$ cat src/rtl/usb_rx_deser_pkg.sv
// Shared line-symbol constants and receiver state encoding for the USB low-speed receive path.
package types;

  typedef logic [1:0] d_port_t;

  // Bit 0 is D+, bit 1 is D-; low-speed idle (J) has D- high.
  localparam d_port_t J   = 2'b10;
  localparam d_port_t K   = 2'b01;
  localparam d_port_t SE0 = 2'b00;
  localparam d_port_t SE1 = 2'b11;

  localparam int STUFF_LEN = 6;

  typedef enum logic [2:0] {
    IDLE,
    SYNC,
    DATA,
    EOP,
    ERROR
  } rx_state_t;

endpackage

$ cat src/rtl/usb_rx_deser_unstuff.sv
// NRZI decoder and bit-unstuffer: tracks the last J/K symbol and the run of decoded ones,
// flags bits to drop after a full run of ones and a run that is one bit too long.
module usb_nrzi_unstuff
  import types::*;
(
  input  logic    clk,
  input  logic    reset_n,
  input  d_port_t d,
  input  logic    strobe,
  input  logic    clear,
  output logic    bit_out,
  output logic    bit_valid,
  output logic    stuff_err,
  output logic    sym_j,
  output logic    sym_k,
  output logic    sym_se0,
  output logic    sym_se1
);

  d_port_t    prev_sym_reg;
  logic [2:0] ones_reg;
  logic       sym_jk;
  logic       at_limit;

  assign sym_j    = (d == J);
  assign sym_k    = (d == K);
  assign sym_se0  = (d == SE0);
  assign sym_se1  = (d == SE1);
  assign sym_jk   = sym_j | sym_k;
  assign bit_out  = (d == prev_sym_reg);
  assign at_limit = (ones_reg == 3'(STUFF_LEN));

  // A zero right after a full run of ones is the stuffed bit and is dropped.
  assign bit_valid = strobe & sym_jk & ~(at_limit & ~bit_out);
  assign stuff_err = strobe & sym_jk & at_limit & bit_out;

  always_ff @(posedge clk or negedge reset_n) begin
    if (!reset_n) begin
      prev_sym_reg <= J;
      ones_reg     <= '0;
    end else if (clear) begin
      prev_sym_reg <= J;
      ones_reg     <= '0;
    end else if (strobe) begin
      if (sym_jk) begin
        prev_sym_reg <= d;
        if (!bit_out) begin
          ones_reg <= '0;
        end else if (ones_reg != 3'd7) begin
          ones_reg <= ones_reg + 3'd1;
        end
      end else begin
        ones_reg <= '0;
      end
    end
  end

endmodule

$ cat src/rtl/usb_rx_deser.sv
// USB low-speed receive deserializer: SYNC hunt, byte assembly (LSB first), EOP and error framing
// on top of the NRZI/unstuff front end.
module usb_rx_deser
  import types::*;
(
  input  logic       clk,
  input  logic       reset_n,
  input  d_port_t    d,
  input  logic       strobe,
  output logic [7:0] rx_data,
  output logic       rx_valid,
  output logic       rx_active,
  output logic       rx_error,
  output logic       eop
);

  rx_state_t  state_reg, state_next;
  logic [2:0] zero_cnt_reg, zero_cnt_next;
  logic [2:0] se0_cnt_reg, se0_cnt_next;
  logic [3:0] j_cnt_reg, j_cnt_next;
  logic [7:0] shreg_reg, shreg_next;
  logic [2:0] bit_cnt_reg, bit_cnt_next;
  logic [7:0] rx_data_reg, rx_data_next;
  logic       rx_valid_reg, rx_valid_next;
  logic       rx_active_reg, rx_active_next;
  logic       rx_error_reg, rx_error_next;
  logic       eop_reg, eop_next;

  logic clear;
  logic bit_out, bit_valid, stuff_err;
  logic sym_j, sym_k, sym_se0, sym_se1;

  usb_nrzi_unstuff u_unstuff (
    .clk       (clk),
    .reset_n   (reset_n),
    .d         (d),
    .strobe    (strobe),
    .clear     (clear),
    .bit_out   (bit_out),
    .bit_valid (bit_valid),
    .stuff_err (stuff_err),
    .sym_j     (sym_j),
    .sym_k     (sym_k),
    .sym_se0   (sym_se0),
    .sym_se1   (sym_se1)
  );

  always_comb begin
    state_next    = state_reg;
    zero_cnt_next = zero_cnt_reg;
    se0_cnt_next  = se0_cnt_reg;
    j_cnt_next    = j_cnt_reg;
    shreg_next    = shreg_reg;
    bit_cnt_next  = bit_cnt_reg;
    rx_data_next  = rx_data_reg;
    rx_valid_next = 1'b0;
    rx_error_next = 1'b0;
    eop_next      = 1'b0;
    clear         = 1'b0;

    if (strobe) begin
      case (state_reg)
        IDLE: begin
          if (sym_k) begin
            state_next    = SYNC;
            zero_cnt_next = 3'd1;
          end else if (sym_se1) begin
            state_next = ERROR;
          end
        end
        SYNC: begin
          if (sym_se0 || sym_se1) begin
            state_next = IDLE;
          end else if (!bit_out) begin
            if (zero_cnt_reg != 3'd7) zero_cnt_next = zero_cnt_reg + 3'd1;
          end else if (zero_cnt_reg >= 3'd3) begin
            state_next   = DATA;
            bit_cnt_next = '0;
          end else begin
            state_next = IDLE;
          end
        end
        DATA: begin
          if (sym_se1) begin
            state_next = ERROR;
          end else if (sym_se0) begin
            if (bit_cnt_reg != 3'd0) begin
              state_next = ERROR;
            end else begin
              state_next   = EOP;
              se0_cnt_next = 3'd1;
            end
          end else if (stuff_err) begin
            state_next = ERROR;
          end else if (bit_valid) begin
            shreg_next   = {bit_out, shreg_reg[7:1]};
            bit_cnt_next = bit_cnt_reg + 3'd1;
            if (bit_cnt_reg == 3'd7) begin
              rx_data_next  = {bit_out, shreg_reg[7:1]};
              rx_valid_next = 1'b1;
            end
          end
        end
        EOP: begin
          if (sym_se0) begin
            if (se0_cnt_reg == 3'd3) begin
              state_next = ERROR;
            end else begin
              se0_cnt_next = se0_cnt_reg + 3'd1;
            end
          end else if (sym_j) begin
            state_next = IDLE;
            eop_next   = 1'b1;
          end else begin
            state_next = ERROR;
          end
        end
        ERROR: begin
          if (sym_j) begin
            if (j_cnt_reg == 4'd7) begin
              state_next = IDLE;
            end else begin
              j_cnt_next = j_cnt_reg + 4'd1;
            end
          end else begin
            j_cnt_next = '0;
          end
        end
        default: state_next = IDLE;
      endcase
    end

    // Every way into ERROR reports once and restarts the J-run count.
    if (state_next == ERROR && state_reg != ERROR) begin
      rx_error_next = 1'b1;
      j_cnt_next    = '0;
    end
    if (state_next == IDLE && state_reg != IDLE) clear = 1'b1;

    rx_active_next = (state_next == DATA) || (state_next == EOP);
  end

  always_ff @(posedge clk or negedge reset_n) begin
    if (!reset_n) begin
      state_reg     <= IDLE;
      zero_cnt_reg  <= '0;
      se0_cnt_reg   <= '0;
      j_cnt_reg     <= '0;
      shreg_reg     <= '0;
      bit_cnt_reg   <= '0;
      rx_data_reg   <= 8'h00;
      rx_valid_reg  <= 1'b0;
      rx_active_reg <= 1'b0;
      rx_error_reg  <= 1'b0;
      eop_reg       <= 1'b0;
    end else begin
      state_reg     <= state_next;
      zero_cnt_reg  <= zero_cnt_next;
      se0_cnt_reg   <= se0_cnt_next;
      j_cnt_reg     <= j_cnt_next;
      shreg_reg     <= shreg_next;
      bit_cnt_reg   <= bit_cnt_next;
      rx_data_reg   <= rx_data_next;
      rx_valid_reg  <= rx_valid_next;
      rx_active_reg <= rx_active_next;
      rx_error_reg  <= rx_error_next;
      eop_reg       <= eop_next;
    end
  end

  assign rx_data   = rx_data_reg;
  assign rx_valid  = rx_valid_reg;
  assign rx_active = rx_active_reg;
  assign rx_error  = rx_error_reg;
  assign eop       = eop_reg;

endmodule
$ cat config.mk
export PLATFORM = ihp-sg13g2
export DESIGN_NAME = usb_rx_deser
export DESIGN_NICKNAME = d
export VERILOG_FILES = /design/src/rtl/usb_rx_deser_pkg.sv /design/src/rtl/usb_rx_deser_unstuff.sv /design/src/rtl/usb_rx_deser.sv
export SDC_FILE = /design/constraint.sdc
export NUM_CORES = 1
export LEC_CHECK = 0
export CELL_PAD_IN_SITES_DETAIL_PLACEMENT = 0
export CELL_PAD_IN_SITES_GLOBAL_PLACEMENT = 1
export CORE_MARGIN = 18
export CORE_UTILIZATION = 50
export CTS_BUF_LIST = sg13g2_buf_16
export DETAILED_ROUTE_END_ITERATION = 7
export DONT_BUFFER_PORTS = 1
export MAX_ROUTING_LAYER = Metal4
export PLACE_DENSITY_LB_ADDON = 0.1
export SYNTH_ARGS = -nofsm -noshare
export SYNTH_HDL_FRONTEND = slang
export SYNTH_SLANG_ARGS = --single-unit
$ cat constraint.sdc
create_clock -name clk -period 1.35 [get_ports clk]
set_input_delay 0.0675 -clock clk [delete_from_list [all_inputs] [get_ports clk]]
set_output_delay 0.0675 -clock clk [all_outputs]
set_load 0.03 [all_outputs]
; ---- Word-level counts from Yosys, hierarchy flattened
; Index checks and enable logic that the tools add are counted.
[classes]
add_sub_neg = 5
multipliers = 0
div_mod_pow = 0
magnitude_cmp = 1
eq_ne = 34
shift = 0
n_mux = 61
bitwise_logic = 11
reduce_logical = 24
[op_table]
columns = operator, n
row1 = $mux W3, 35
row2 = $ne A2 B2 Y1 const B, 13
row3 = $mux W4, 5
row4 = $pmux W3 S2, 3
row5 = $eq A3 B2 Y1 const B, 5
row6 = $pmux W3 S5, 1
row7 = $reduce_and A7 Y1, 2
row8 = $reduce_bool A2 Y1, 7
row9 = $mux W1, 13
row10 = $add A3 B1 Y3 const B, 4
row11 = $eq A3 B3 Y1 const B, 4
row12 = $ne A3 B3 Y1 const B, 4
row13 = $reduce_and A6 Y1, 2
row14 = $reduce_and A9 Y1, 1
row15 = $mux W2, 4
row16 = $logic_not A3 Y1, 2
row17 = $reduce_bool A3 Y1, 2
row18 = $and A1 B1 Y1, 5
row19 = $not A1 Y1, 5
row20 = $add A4 B1 Y4 const B, 1
row21 = $eq A2 B2 Y1 const B, 2
row22 = $eq A4 B3 Y1 const B, 1
row23 = $ne A4 B4 Y1 const B, 1
row24 = $reduce_and A2 Y1, 2
row25 = other kinds (10), 12
[totals]
regBits = 41
latchBits = 0
mem_bits_rw = 0
mem_bits_ro = 0
out_inout_bits = 12
wordCells = 149
n_memories = 0

; ---- Logic depth before layout (Yosys ltp)
; Gate-level depths: netlist (run 1).
[logic_depth]
depth_word = 15
ltp_mapped = 9
ltp_nobuf = 7

; ---- Hierarchy
; A second synthesis (run 1) with hierarchy kept.
[hier_totals]
hier_cells = 215
area_unflattened_um2 = 3693.9
[by_module_without_submodules]
columns = mod, instances, cells_per_inst, area_each_um2, seq_area_each_um2
row1 = usb_rx_deser, 1, 174, 3111.5, 1714.6
row2 = usb_nrzi_unstuff, 1, 41, 582.3, 244.9

; ---- Least setup slack after synthesis (run 1)
; OpenSTA, ideal clock, no wires.
[synth_path]
path_kind = register to register
startpoint = register state_reg[2]
endpoint = register bit_cnt_reg[1]
setup_ns = 0.123
arrival_time_ns = 1.095
t_required_ns = 1.227
path_slack_ns = 0.132
path_stages_with_launch = 10
n_path_buf = 2
period_less_slack_ns = 1.218
cell_sequence = dfrbpq_1 > buf_2 > nor2_1 > nand3_1 > or3_1 > buf_1 > inv_1 > o21ai_1 > o21ai_1 > o21ai_1
[synth_between]
elab_chain_cells = 3
elab_cells_between_ends = 12
classes_between = eq/ne (9) / mux (1) / reduce/logical (2)
[synth_lines]
columns = item, line
row1 = from (decl), usb_rx_deser.sv:17  ; rx_state_t state_reg, state_next;
row2 = from (signal assigned), usb_rx_deser.sv:157  ; state_reg <= state_next;
row3 = $eq A3 B1 Y1 / $eq A3 B2 Y1 (equally long branches), usb_rx_deser.sv:62  ; case (state_reg)
row4 = $ne A2 B2 Y1 (no source line) / $reduce_bool A2 Y1 (equally long branches), n/a
row5 = $reduce_and A9 Y1 (no source line), n/a
row6 = to (signal assigned), usb_rx_deser.sv:162  ; bit_cnt_reg <= bit_cnt_next;
row7 = to (decl), usb_rx_deser.sv:22  ; logic [2:0] bit_cnt_reg, bit_cnt_next;
; Several ways; a longest one is shown, not always the timed one.
; A chain may end at the register's enable or synchronous reset.

; ---- Final worst setup path (run 1)
[layout_path]
startpoint = register state_reg[0]
endpoint = register j_cnt_reg[0]
[layout_between]
elab_chain_cells = 9
elab_cells_between_ends = 26
classes_between = eq/ne (7) / mux (14) / reduce/logical (5)
[layout_lines]
columns = item, line
row1 = $mux W3, usb_rx_deser.sv:93  ; end else if (stuff_err) begin
row2 = $mux W3, usb_rx_deser.sv:86  ; end else if (sym_se0) begin
row3 = $mux W3, usb_rx_deser.sv:84  ; if (sym_se1) begin
row4 = $pmux W3 S5, usb_rx_deser.sv:62
row5 = $mux W3, usb_rx_deser.sv:61  ; if (strobe) begin
row6 = $eq A3 B3 Y1, usb_rx_deser.sv:134  ; if (state_next == ERROR && state_reg != ERROR) begin
row7 = $logic_and A1 B1 Y1, usb_rx_deser.sv:134
row8 = $ne A3 B3 Y1 (no source line) / $reduce_bool A2 Y1 (equally long branches), n/a
row9 = $reduce_and A3 Y1 (no source line), n/a
row10 = to (signal assigned), usb_rx_deser.sv:160  ; j_cnt_reg <= j_cnt_next;
row11 = to (decl), usb_rx_deser.sv:20  ; logic [3:0] j_cnt_reg, j_cnt_next;
; Several ways; a longest one is shown, not always the timed one.

==> out/results.txt, run 1 <==
Synthesized netlist cell count - 219
Crit path largest cell delay - 0.25 ns
Placement-stage cell area - 3830 µm²
DP HPWL - 4.35 mm
Critical path class - register to register
Setup WS pre-CTS - -0.00610 ns
Filler cells - 356
CP max stage cell - a221oi_1
Initial drt markers - 149
P_leak - 202 nW
Most used cell, CP - o21ai_1
Worst path required time - 1.38 ns
Final hold vios - 1
Worst setup path start - state_reg[0]
Fmax - 0.770 GHz
Status - complete, but fails checks
# clock sinks - 40
Final count of negative-setup-slack endpoints - 0
Antenna cells - 0
Largest fanout on the critical path - 6
First-pass GRT wire length - 9.78 mm
RSZ-0062 raised after global routing - yes
Tmin final - 1.30 ns
Max-fanout violation count - 0
CTS tree - built
R2R setup slack - 0.05 ns
Average wire per standard cell - 23.6 µm
Top-Level Pins - 17
GRT Overall Usage - 8.31%
Predominant post-synthesis flop cell - dfrbpq_1
I/O Buffers - 0
Chip width - 122 µm
Clock Latency Late Sink - 0.16 ns
Final TNS setup - 0 ns
Power density cells - 825 nW/µm²
Cell Area, Synth - 3730 µm²
Max Root-Sink Buffers - 2
Initial antenna violation count - 0
Synth Register Bits - 40
Initial Util - 52.2%
DR pass1 iterations - 4
Number of nets with antenna violations after detailed routing - 0
Max_slew headroom - 89.7%
Clock Skew - 0.00279 ns
Nets - 264
Min-delay worst type - primary input to register
Arrival time at the worst endpoint - 1.33 ns
Post-synth top cells - 40 x dfrbpq_1, 23 x nor2_1, 22 x o21ai_1, 19 x nand2_1, 16 x a21oi_1
DRC Markers - 0
Crit path max-delay family - compound AO/OA/AOI/OAI gates
Post-Syn Nets - 224
Most frequent cell after synthesis - dfrbpq_1
CP endpoint kind - register
Worst vdd rail ir drop - 0.0113 V
Die Y - 122 µm
Period utilization - 96.2%
Design Area, Final - 4390 µm²
Seq/Total Area, Yosys - 52.6%
Routability congestion estimate - 0.573
Die area - 15,000 µm²
Final WL - 6.07 mm
Worst path bufs/invs - 2
Synth area leaders - dfrbpq_1 53%, mux2_1 6.8%, o21ai_1 5.4%, nor2_1 4.5%, a21oi_1 3.9%
Vias post-DR - 1,695
Placed Cells - 238
Largest net degree at the start of global routing - 41
Critical Path Start Type - register
Violations in the final reports - negative hold slack
Max Cap Viol - 0
Area fraction of the dominant cell type after synthesis - 52.6%
Avg Inst Size Synth - 17.0 µm²
Post-synthesis to final-layout area growth - 17.6%
Sequential Area - 1970 µm²
Worst-path cell chain - buf_1 -> nand3b_1 -> nor2_1 -> a221oi_1 -> nand2_1 -> o21ai_1 -> buf_2 -> nand4_1 -> o21ai_1
Worst-margin pin slew - 0.259 ns
Hold_sp - strobe
Tapcells - 0
Ratio of cells with drive above 1 in the final layout - 12.5%
Yosys top cell by area - dfrbpq_1
Number of global-route vias before repair - 1,615
Max Slew Vio Count - 0
Root buffer cell - buf_16
Final worst slack - 0.0518 ns
Vias per cell - 6.60
CORE AREA - 7150 µm²
Synth warn - 1
Hold slack final - -0.00105 ns
Distinct cells, synth - 29
Post-layout util - 61.4%
Gr ovfl total - 0
Total power draw - 3.62 mW
# rows - 22
Clock slew at reported path FFs - 0.02 ns
Max FFs per register - 8
Max H-tree Level - 3
Area of the multi-input gates - 1650 µm²
Finished Layout Cells - 257
Reg-to-reg critical path startpoint - state_reg[0]
TritonCTS buffer count - 9
[path summary, 6_finish.rpt]
path,end,cells after the start
max,j_cnt_reg[0],9
min reg2reg,se0_cnt_reg[2],2
min,u_unstuff.ones_reg[2],1
max in group asynchronous,bit_cnt_reg[2],0
min in group asynchronous,u_unstuff.prev_sym_reg[0],0
max reg2reg,j_cnt_reg[0],9
[logic make-up after synthesis]
| kind of cell | count (synthesis) | share of synthesized area, % |
|---|---|---|
| muxes | 14 | 6.81 |
| buffers and inverters | 20 | 4.48 |
| and+or+nand+nor | 96 | 22.9 |
| DFF | 40 | 52.6 |
| xor gates and xnor gates | 4 | 1.56 |
| AOI/OAI and AO/OA | 45 | 11.7 |
[area by class of cell]
cell class	instances	share of cell area, %
multi-input combinational	159	37.6
timing repair buffer	37	6.74
clock buffer	9	9.31
sequential	40	44.8
inverter	12	1.49
[per-layer routing]
metal	wire (µm)	global-route usage, %	up-vias
Metal1	-	-	873
Metal2	3150	16.1	750
Metal3	2550	8.74	72
Metal4	364	0	0
Metal5	0	-	-
[where the power goes]
part / internal, mW / total [mW] / switching, mW
clock: 0.966 / 1.33 / 0.366
combinational: 0.182 / 0.394 / 0.213
sequential: 1.80 / 1.89 / 0.0890
total: 2.95 / 3.62 / 0.668
[placed cells by master (no fill, tap or decap), types with 3 or more instances in the layout]
cell and count:
mux2_1 14, and2_1 8, buf_2 6, nor2b_1 3, nor2_1 22, a21oi_1 15
nand2b_1 4, or2_1 3, buf_16 9, nand3_1 8, dfrbpq_2 4, nand4_1 4
nor3_1 7, xnor2_1 3, a221oi_1 3, buf_1 29, nor3_2 3, dfrbpq_1 36
nand3b_1 3, nand2_1 17, o21ai_1 22, inv_1 12
[what timing repair did]
item | 4_1_cts | 5_1_grt
gates cloned | 0 | 0
hold buffers | 1 | 0
setup buffers | 1 | 8
pin swaps | 1 | 14
endpoints found under the setup margin | 5 | 22
gates resized for setup | 0 | 16
endpoints found under the hold margin | 1 | 0
(Power assumes the default switching activity.)
==> inputs of run 2 (changes only) <==
--- a/config.mk
+++ b/config.mk
@@ -8,7 +8,7 @@
 export CELL_PAD_IN_SITES_DETAIL_PLACEMENT = 0
 export CELL_PAD_IN_SITES_GLOBAL_PLACEMENT = 1
 export CORE_MARGIN = 18
-export CORE_UTILIZATION = 50
+export CORE_UTILIZATION = 54
 export CTS_BUF_LIST = sg13g2_buf_16
 export DETAILED_ROUTE_END_ITERATION = 7
 export DONT_BUFFER_PORTS = 1
==> constraint.sdc (replaced) <==
create_clock -name clk -period 1.7 [get_ports clk]
set_input_delay 0.085 -clock clk [delete_from_list [all_inputs] [get_ports clk]]
set_output_delay 0.085 -clock clk [all_outputs]
set_load 0.03 [all_outputs]
==> run 2 against run 1 <==
  * The flow now finishes without violations
  * Final cell count shrank 12%
  * Routed wire length shrank 5.1%
  * Combinational power decreased by 41%
  * Clock power shrank 20%
  * Total power down 22%
  * Sequential cell count unchanged
  * Worst hold slack improved by 0.028 ns
  * Critical path type unchanged
  * Largest cell class unchanged
  * Die area fell by 5.3%
==> out/results.txt, run 2 (synthesized netlist as in run 1, its figures left out) <==
Status - finished clean
Clock Skew - 0.00157 ns (-0.00123 ns)
Final TNS setup - 0 ns (unchanged)
Min-delay worst type - primary input to asynchronous set/reset pin
Number of global-route vias before repair - 1,584 (-1.9%)
Largest fanout on the critical path - 6 (unchanged)
Initial antenna violation count - 0 (unchanged)
Number of nets with antenna violations after detailed routing - 0 (unchanged)
Max-fanout violation count - 0 (unchanged)
Final count of negative-setup-slack endpoints - 0 (unchanged)
Post-layout util - 62.4% (+1.0 points)
Nets - 233 (-12%)
Critical Path Start Type - register
TritonCTS buffer count - 9 (unchanged)
Max H-tree Level - 3 (unchanged)
Clock network power share - 37.8% (+1.0 points)
Routability congestion estimate - 0.571 (-0.33%)
Tapcells - 0 (unchanged)
Arrival time at the worst endpoint - 1.47 ns (+0.14 ns)
Antenna cells - 0 (unchanged)
Reg-to-reg critical path startpoint - u_unstuff.prev_sym_reg[0]
Die Y - 119 µm (-2.7%)
FF-to-FF path depth - 7 (-2)
Placed Cells - 216 (-9.2%)
Hold slack final - 0.0274 ns (+0.0285 ns)
I/O Buffers - 0 (unchanged)
DRC Markers - 0 (unchanged)
Clock slew at reported path FFs - 0.02 ns (about the same)
Crit path largest cell delay - 0.23 ns (-0.02 ns)
Die area - 14,200 µm² (-5.3%)
Top-Level Pins - 17 (unchanged)
CP endpoint kind - register
Net Sw Power - 510 µW (-24%)
Worst setup path start - u_unstuff.prev_sym_reg[0]
Max Root-Sink Buffers - 2 (unchanged)
Power density cells - 686 nW/µm² (-17%)
Most common cell after layout, fill and taps aside - dfrbpq_1
Gr ovfl total - 0 (unchanged)
P_leak - 179 nW (-11%)
DP HPWL - 4.18 mm (-4.0%)
Initial Util - 56.9% (+4.7 points)
Ratio of cells with drive above 1 in the final layout - 4.87% (-7.6 points)
Final WL - 5.76 mm (-5.1%)
R2R setup slack - 0.24 ns (+0.19 ns)
Buffer count from post-CTS setup fixing - 0 (-1)
Tmin final - 1.46 ns (+0.162 ns)
CORE AREA - 6550 µm² (-8.3%)
Finished Layout Cells - 226 (-12%)
Crit path max-delay family - compound AO/OA/AOI/OAI gates
Max FFs per register - 8 (unchanged)
Max Cap Viol - 0 (unchanged)
CTS tree - built
Crit path to - u_unstuff.ones_reg[2]
Fmax - 0.685 GHz (-11%)
Final worst slack - 0.240 ns (+0.188 ns)
Final hold vios - 0 (-1)
Root buffer cell - buf_16
Vias post-DR - 1,541 (-9.1%)
Combinational power share - 8.2% (-2.7 points)
# clock sinks - 40 (unchanged)
Critical path class - register to register
Max Slew Vio Count - 0 (unchanged)
Worst vdd rail ir drop - 0.00428 V (-62%)
DR pass1 iterations - 4 (unchanged)
Worst-margin pin slew - 0.269 ns (+0.00946 ns)
Clock Latency Late Sink - 0.16 ns (about the same)
# rows - 21 (-4.5%)
Period utilization - 85.9% (-10 points)
Setup WS pre-CTS - 0.244 ns (+0.250 ns)
Largest net degree at the start of global routing - 41 (unchanged)
Levels on crit path - 7 (-2)
Chip width - 119 µm (-2.7%)
Worst path required time - 1.71 ns (+0.33 ns)
Worst-path cell chain - and2_1 -> a22oi_1 -> o21ai_1 -> o21ai_1 -> nand2_1 -> nor4_2 -> a221oi_1
Pint - 2.30 mW (-22%)
RSZ-0062 raised after global routing - no
Vias per cell - 6.82 (+3.4%)
Reg2reg end - u_unstuff.ones_reg[2]
Power share of the sequential group - 54.0% (+1.7 points)
GRT Overall Usage - 8.35% (+0.040 points)
Switching share of power - 18.2% (-0.29 points)
Most frequent cells in the layout - 40 x dfrbpq_1, 23 x nor2_1, 22 x o21ai_1, 19 x nand2_1, 16 x a21oi_1
Initial drt markers - 96 (-36%)
Average wire per standard cell - 25.5 µm (+7.9%)
Most used cell, CP - o21ai_1
Post-synthesis to final-layout area growth - 9.63%
CP max stage cell - a22oi_1
Worst path bufs/invs - 0 (-2)
Max_slew headroom - 89.3% (-0.38 points)
First-pass GRT wire length - 9.67 mm (-1.2%)
run 2: area by class of cell:
type	count	area (µm²)
fill	335	2470
sequential	40	1960
multi-input combinational	159	1600
clock buffer	9	408
inverter	12	65.3
timing repair buffer	6	52.6
run 2: repair_timing:
action / in CTS / in global routing
endpoints found under the hold margin: 1 / 0
gates resized for setup: 0 / 0
hold buffers: 1 / 0
run 2: worst min-delay path by stage:
stage,slack [ns],to,from,cells past startpoint
2_1_floorplan,0.18,bit_cnt_reg[0],reset_n,0
3_3_place_gp,0.15,eop,d[0],1
4_1_cts,0.03,u_unstuff.ones_reg[0],reset_n,0
3_5_place_dp,0.16,eop,d[0],1
5_1_grt,0.02,u_unstuff.ones_reg[0],reset_n,0
6_report,0.03,u_unstuff.ones_reg[0],reset_n,0
run 2: routing by layer:
layer,routed length [µm],share of wire [%],track usage (%)
Metal5,0,0,-
Metal4,189,3.3,0
Metal3,2500,43,9.25
Metal2,3070,53,15.5
run 2: power by group through the flow:
stage	Clock (mW)	Sequential [mW]	Combinational (mW)
after floorplan	0	1.50	0.202
after global placement	0	1.52	0.220
after detailed placement	0	1.52	0.226
after CTS	1.08	1.51	0.230
after global routing	1.11	1.53	0.261
final	1.06	1.51	0.231
run 2: through the flow:
| stage | power (mW) | area, µm² |
|---|---|---|
| after floorplan | 1.70 | 3730 |
| final | 2.81 | 4090 |
| after CTS | 2.82 | 4090 |
| after global placement | 1.74 | 3660 |
| after detailed placement | 1.75 | 3660 |
| after global routing | 2.90 | 4090 |
==> inputs of run 3 (changes only) <==
--- a/config.mk
+++ b/config.mk
@@ -14,6 +14,7 @@
 export DONT_BUFFER_PORTS = 1
 export MAX_ROUTING_LAYER = Metal4
 export PLACE_DENSITY_LB_ADDON = 0.1
+export SETUP_SLACK_MARGIN = 0.5
 export SYNTH_ARGS = -nofsm -noshare
 export SYNTH_HDL_FRONTEND = slang
 export SYNTH_SLANG_ARGS = --single-unit
==> run 3 against run 2 <==
  * Largest cell class unchanged
  * First-iteration DRC count grew 39%
  * Global-route usage increased by 0.40 points
  * Critical path depth up 1
  * Critical path type unchanged
  * Routed wire length grew 17%
  * Final cell count rose by 19%
  * Count of clock-buffer cells in the layout did not move
  * Core utilization rose by 10 points
  * Worst setup slack improved by 0.11 ns
  * Clock skew down 0.00057 ns
  * Non-clock buffer count grew 44
  * Register-to-register slack better by 0.11 ns
==> out/results.txt, run 3 (synthesized netlist as in run 1, its figures left out) <==
CORE AREA - 6550 µm² (unchanged)
DR pass1 iterations - 4 (unchanged)
DP HPWL - 3.99 mm (-4.5%)
Most frequent cells in the layout - 32 x dfrbpq_1, 32 x buf_1, 22 x o21ai_1, 17 x nor2_1, 14 x mux2_1
Root buffer cell - buf_16
Period utilization - 79.5% (-6.4 points)
Total power draw - 2.95 mW (+5.2%)
Largest net degree at the start of global routing - 41 (unchanged)
Gr ovfl total - 0 (unchanged)
Number of global-route vias before repair - 1,646 (+3.9%)
Routability congestion estimate - 0.545 (-4.6%)
Die Y - 119 µm (unchanged)
Worst-margin pin slew - 0.213 ns (-0.0563 ns)
Clock slew at reported path FFs - 0.02 ns (about the same)
Post-synthesis to final-layout area growth - 27.2%
Filler cells - 287 (-14%)
Critical Path Start Type - register
Hold depth - 1
Number of nets with antenna violations after detailed routing - 0 (unchanged)
Worst path required time - 1.73 ns (+0.02 ns)
Max FFs per register - 8 (unchanged)
Max-fanout violation count - 0 (unchanged)
Clock Skew - 0.000998 ns (-0.000568 ns)
RSZ-0062 raised after global routing - yes
Hold Path Sink - u_unstuff.ones_reg[2]
Min-delay worst type - primary input to register
Placed Cells - 217 (+0.46%)
GRT Overall Usage - 8.74% (+0.40 points)
Nets - 277 (+19%)
Max Slew Vio Count - 0 (unchanged)
Antenna cells - 0 (unchanged)
I/O Buffers - 0 (unchanged)
P_leak - 150 nW (-16%)
FF-to-FF path depth - 8 (+1)
DRC Markers - 0 (unchanged)
Initial Util - 56.9% (unchanged)
Area of the multi-input gates - 1750 µm² (+9.2%)
# clock sinks - 40 (unchanged)
Critical path class - register to register
Largest fanout on the critical path - 5 (-1)
Top sig layer - Metal4
Vias per cell - 6.47 (-5.1%)
Final hold vios - 0 (unchanged)
Sequential Area - 1970 µm² (+0.74%)
Clock Latency Late Sink - 0.16 ns (about the same)
R2R setup slack - 0.35 ns (+0.11 ns)
Vias post-DR - 1,748 (+13%)
# rows - 21 (unchanged)
Max H-tree Level - 3 (unchanged)
Die area - 14,200 µm² (unchanged)
Reg-to-reg critical path startpoint - se0_cnt_reg[1]
Final WL - 6.74 mm (+17%)
TritonCTS buffer count - 9 (unchanged)
Top-Level Pins - 17 (unchanged)
Final TNS setup - 0 ns (unchanged)
Initial antenna violation count - 0 (unchanged)
Finished Layout Cells - 270 (+19%)
Reg2reg end - u_unstuff.ones_reg[2]
Worst vdd rail ir drop - 0.00346 V (-19%)
Max Root-Sink Buffers - 2 (unchanged)
Max_slew headroom - 91.5% (+2.2 points)
Arrival time at the worst endpoint - 1.38 ns (-0.09 ns)
First-pass GRT wire length - 9.98 mm (+3.2%)
Power density cells - 622 nW/µm² (-9.3%)
Metal2 WL - 3.74 mm (+22%)
DR WL Metal3 - 2.68 mm (+7.1%)
Final count of negative-setup-slack endpoints - 0 (unchanged)
Fmax - 0.740 GHz (+8.1%)
Metal4 routed WL - 325 µm (+72%)
Hold_sp - strobe
Max Cap Viol - 0 (unchanged)
Chip width - 119 µm (unchanged)
CTS tree - built
Tapcells - 0 (unchanged)
Ratio of cells with drive above 1 in the final layout - 25.2% (+20 points)
CP endpoint kind - register
Status - finished clean
Tmin final - 1.35 ns (-0.109 ns)
Average wire per standard cell - 25.0 µm (-2.1%)
Initial drt markers - 133 (+39%)
run 3: cell types whose count changed in the layout (fill, tap and decap cells not counted), moves of 4 or more:
| cell | before | now |
|---|---|---|
| dfrbpq_2 | 0 | 8 |
| nor3_2 | 0 | 8 |
| buf_2 | 0 | 8 |
| a21oi_2 | 0 | 4 |
| nor2_2 | 0 | 6 |
| buf_8 | 0 | 6 |
| dfrbpq_1 | 40 | 32 |
| nor3_1 | 10 | 2 |
| buf_1 | 5 | 32 |
| nand2_2 | 0 | 6 |
| nand2_1 | 19 | 13 |
| a21oi_1 | 16 | 12 |
| nor2_1 | 23 | 17 |
run 3: worst max-delay path, cell delays in order, from the launching register on:
cell and delay (ns):
dfrbpq_2 0.20, nand3b_1 0.16, and4_1 0.16, nand2b_1 0.12, o21ai_1 0.11, o21ai_1 0.12
nor4_2 0.16, buf_2 0.14, a221oi_1 0.05
run 3: worst max-delay path by stage:
stage / from / end
detailed placement: state_reg[2] / u_unstuff.prev_sym_reg[0]
finish: se0_cnt_reg[1] / u_unstuff.ones_reg[2]
CTS: u_unstuff.prev_sym_reg[0] / u_unstuff.ones_reg[2]
global placement: u_unstuff.prev_sym_reg[0] / rx_active
floorplan: u_unstuff.prev_sym_reg[0] / u_unstuff.ones_reg[1]
global route: se0_cnt_reg[1] / u_unstuff.ones_reg[2]
run 3: cell type report:
type / count / share of cell area (%)
inverters: 12 / 1.53
clock buffers: 9 / 8.61
flip-flops and latches: 40 / 41.6
repair buffers: 50 / 11.3
multi-input cells: 159 / 36.9
run 3: timing repair:
action	4_1_cts	5_1_grt
hold buffers	1	0
endpoints found under the setup margin	36	37
endpoints found under the hold margin	1	0
setup buffers	24	19
gates resized for setup	28	34
pin swaps	26	31
run 3: report_power, final:
group | switching, mW | internal, mW | total, mW
Clock | 0.292 | 0.767 | 1.06
Combinational | 0.194 | 0.182 | 0.377
Sequential | 0.0808 | 1.43 | 1.51
Total | 0.568 | 2.38 | 2.95
run 3: per-stage QoR:
| step | utilization, % | instance area (µm²) | hold slack (ns) | setup slack, ns |
|---|---|---|---|---|
| after CTS | 67.1 | 4400 | 0.0239 | 0.442 |
| after global routing | 72.3 | 4740 | 0.0252 | 0.248 |
| final | 72.3 | 4740 | 0.0205 | 0.349 |
| after floorplan | - | 3740 | 0.182 | 0.503 |
| after global placement | 56.1 | 3680 | 0.155 | 0.268 |
| after detailed placement | 56.1 | 3680 | 0.161 | 0.261 |
run 3: metal layers:
metal   global-route usage, %  up-vias
Metal2                   16.3      793
Metal5                      -        -
Metal3                   9.66       58
Metal1                      -      897
Metal4                      0        0
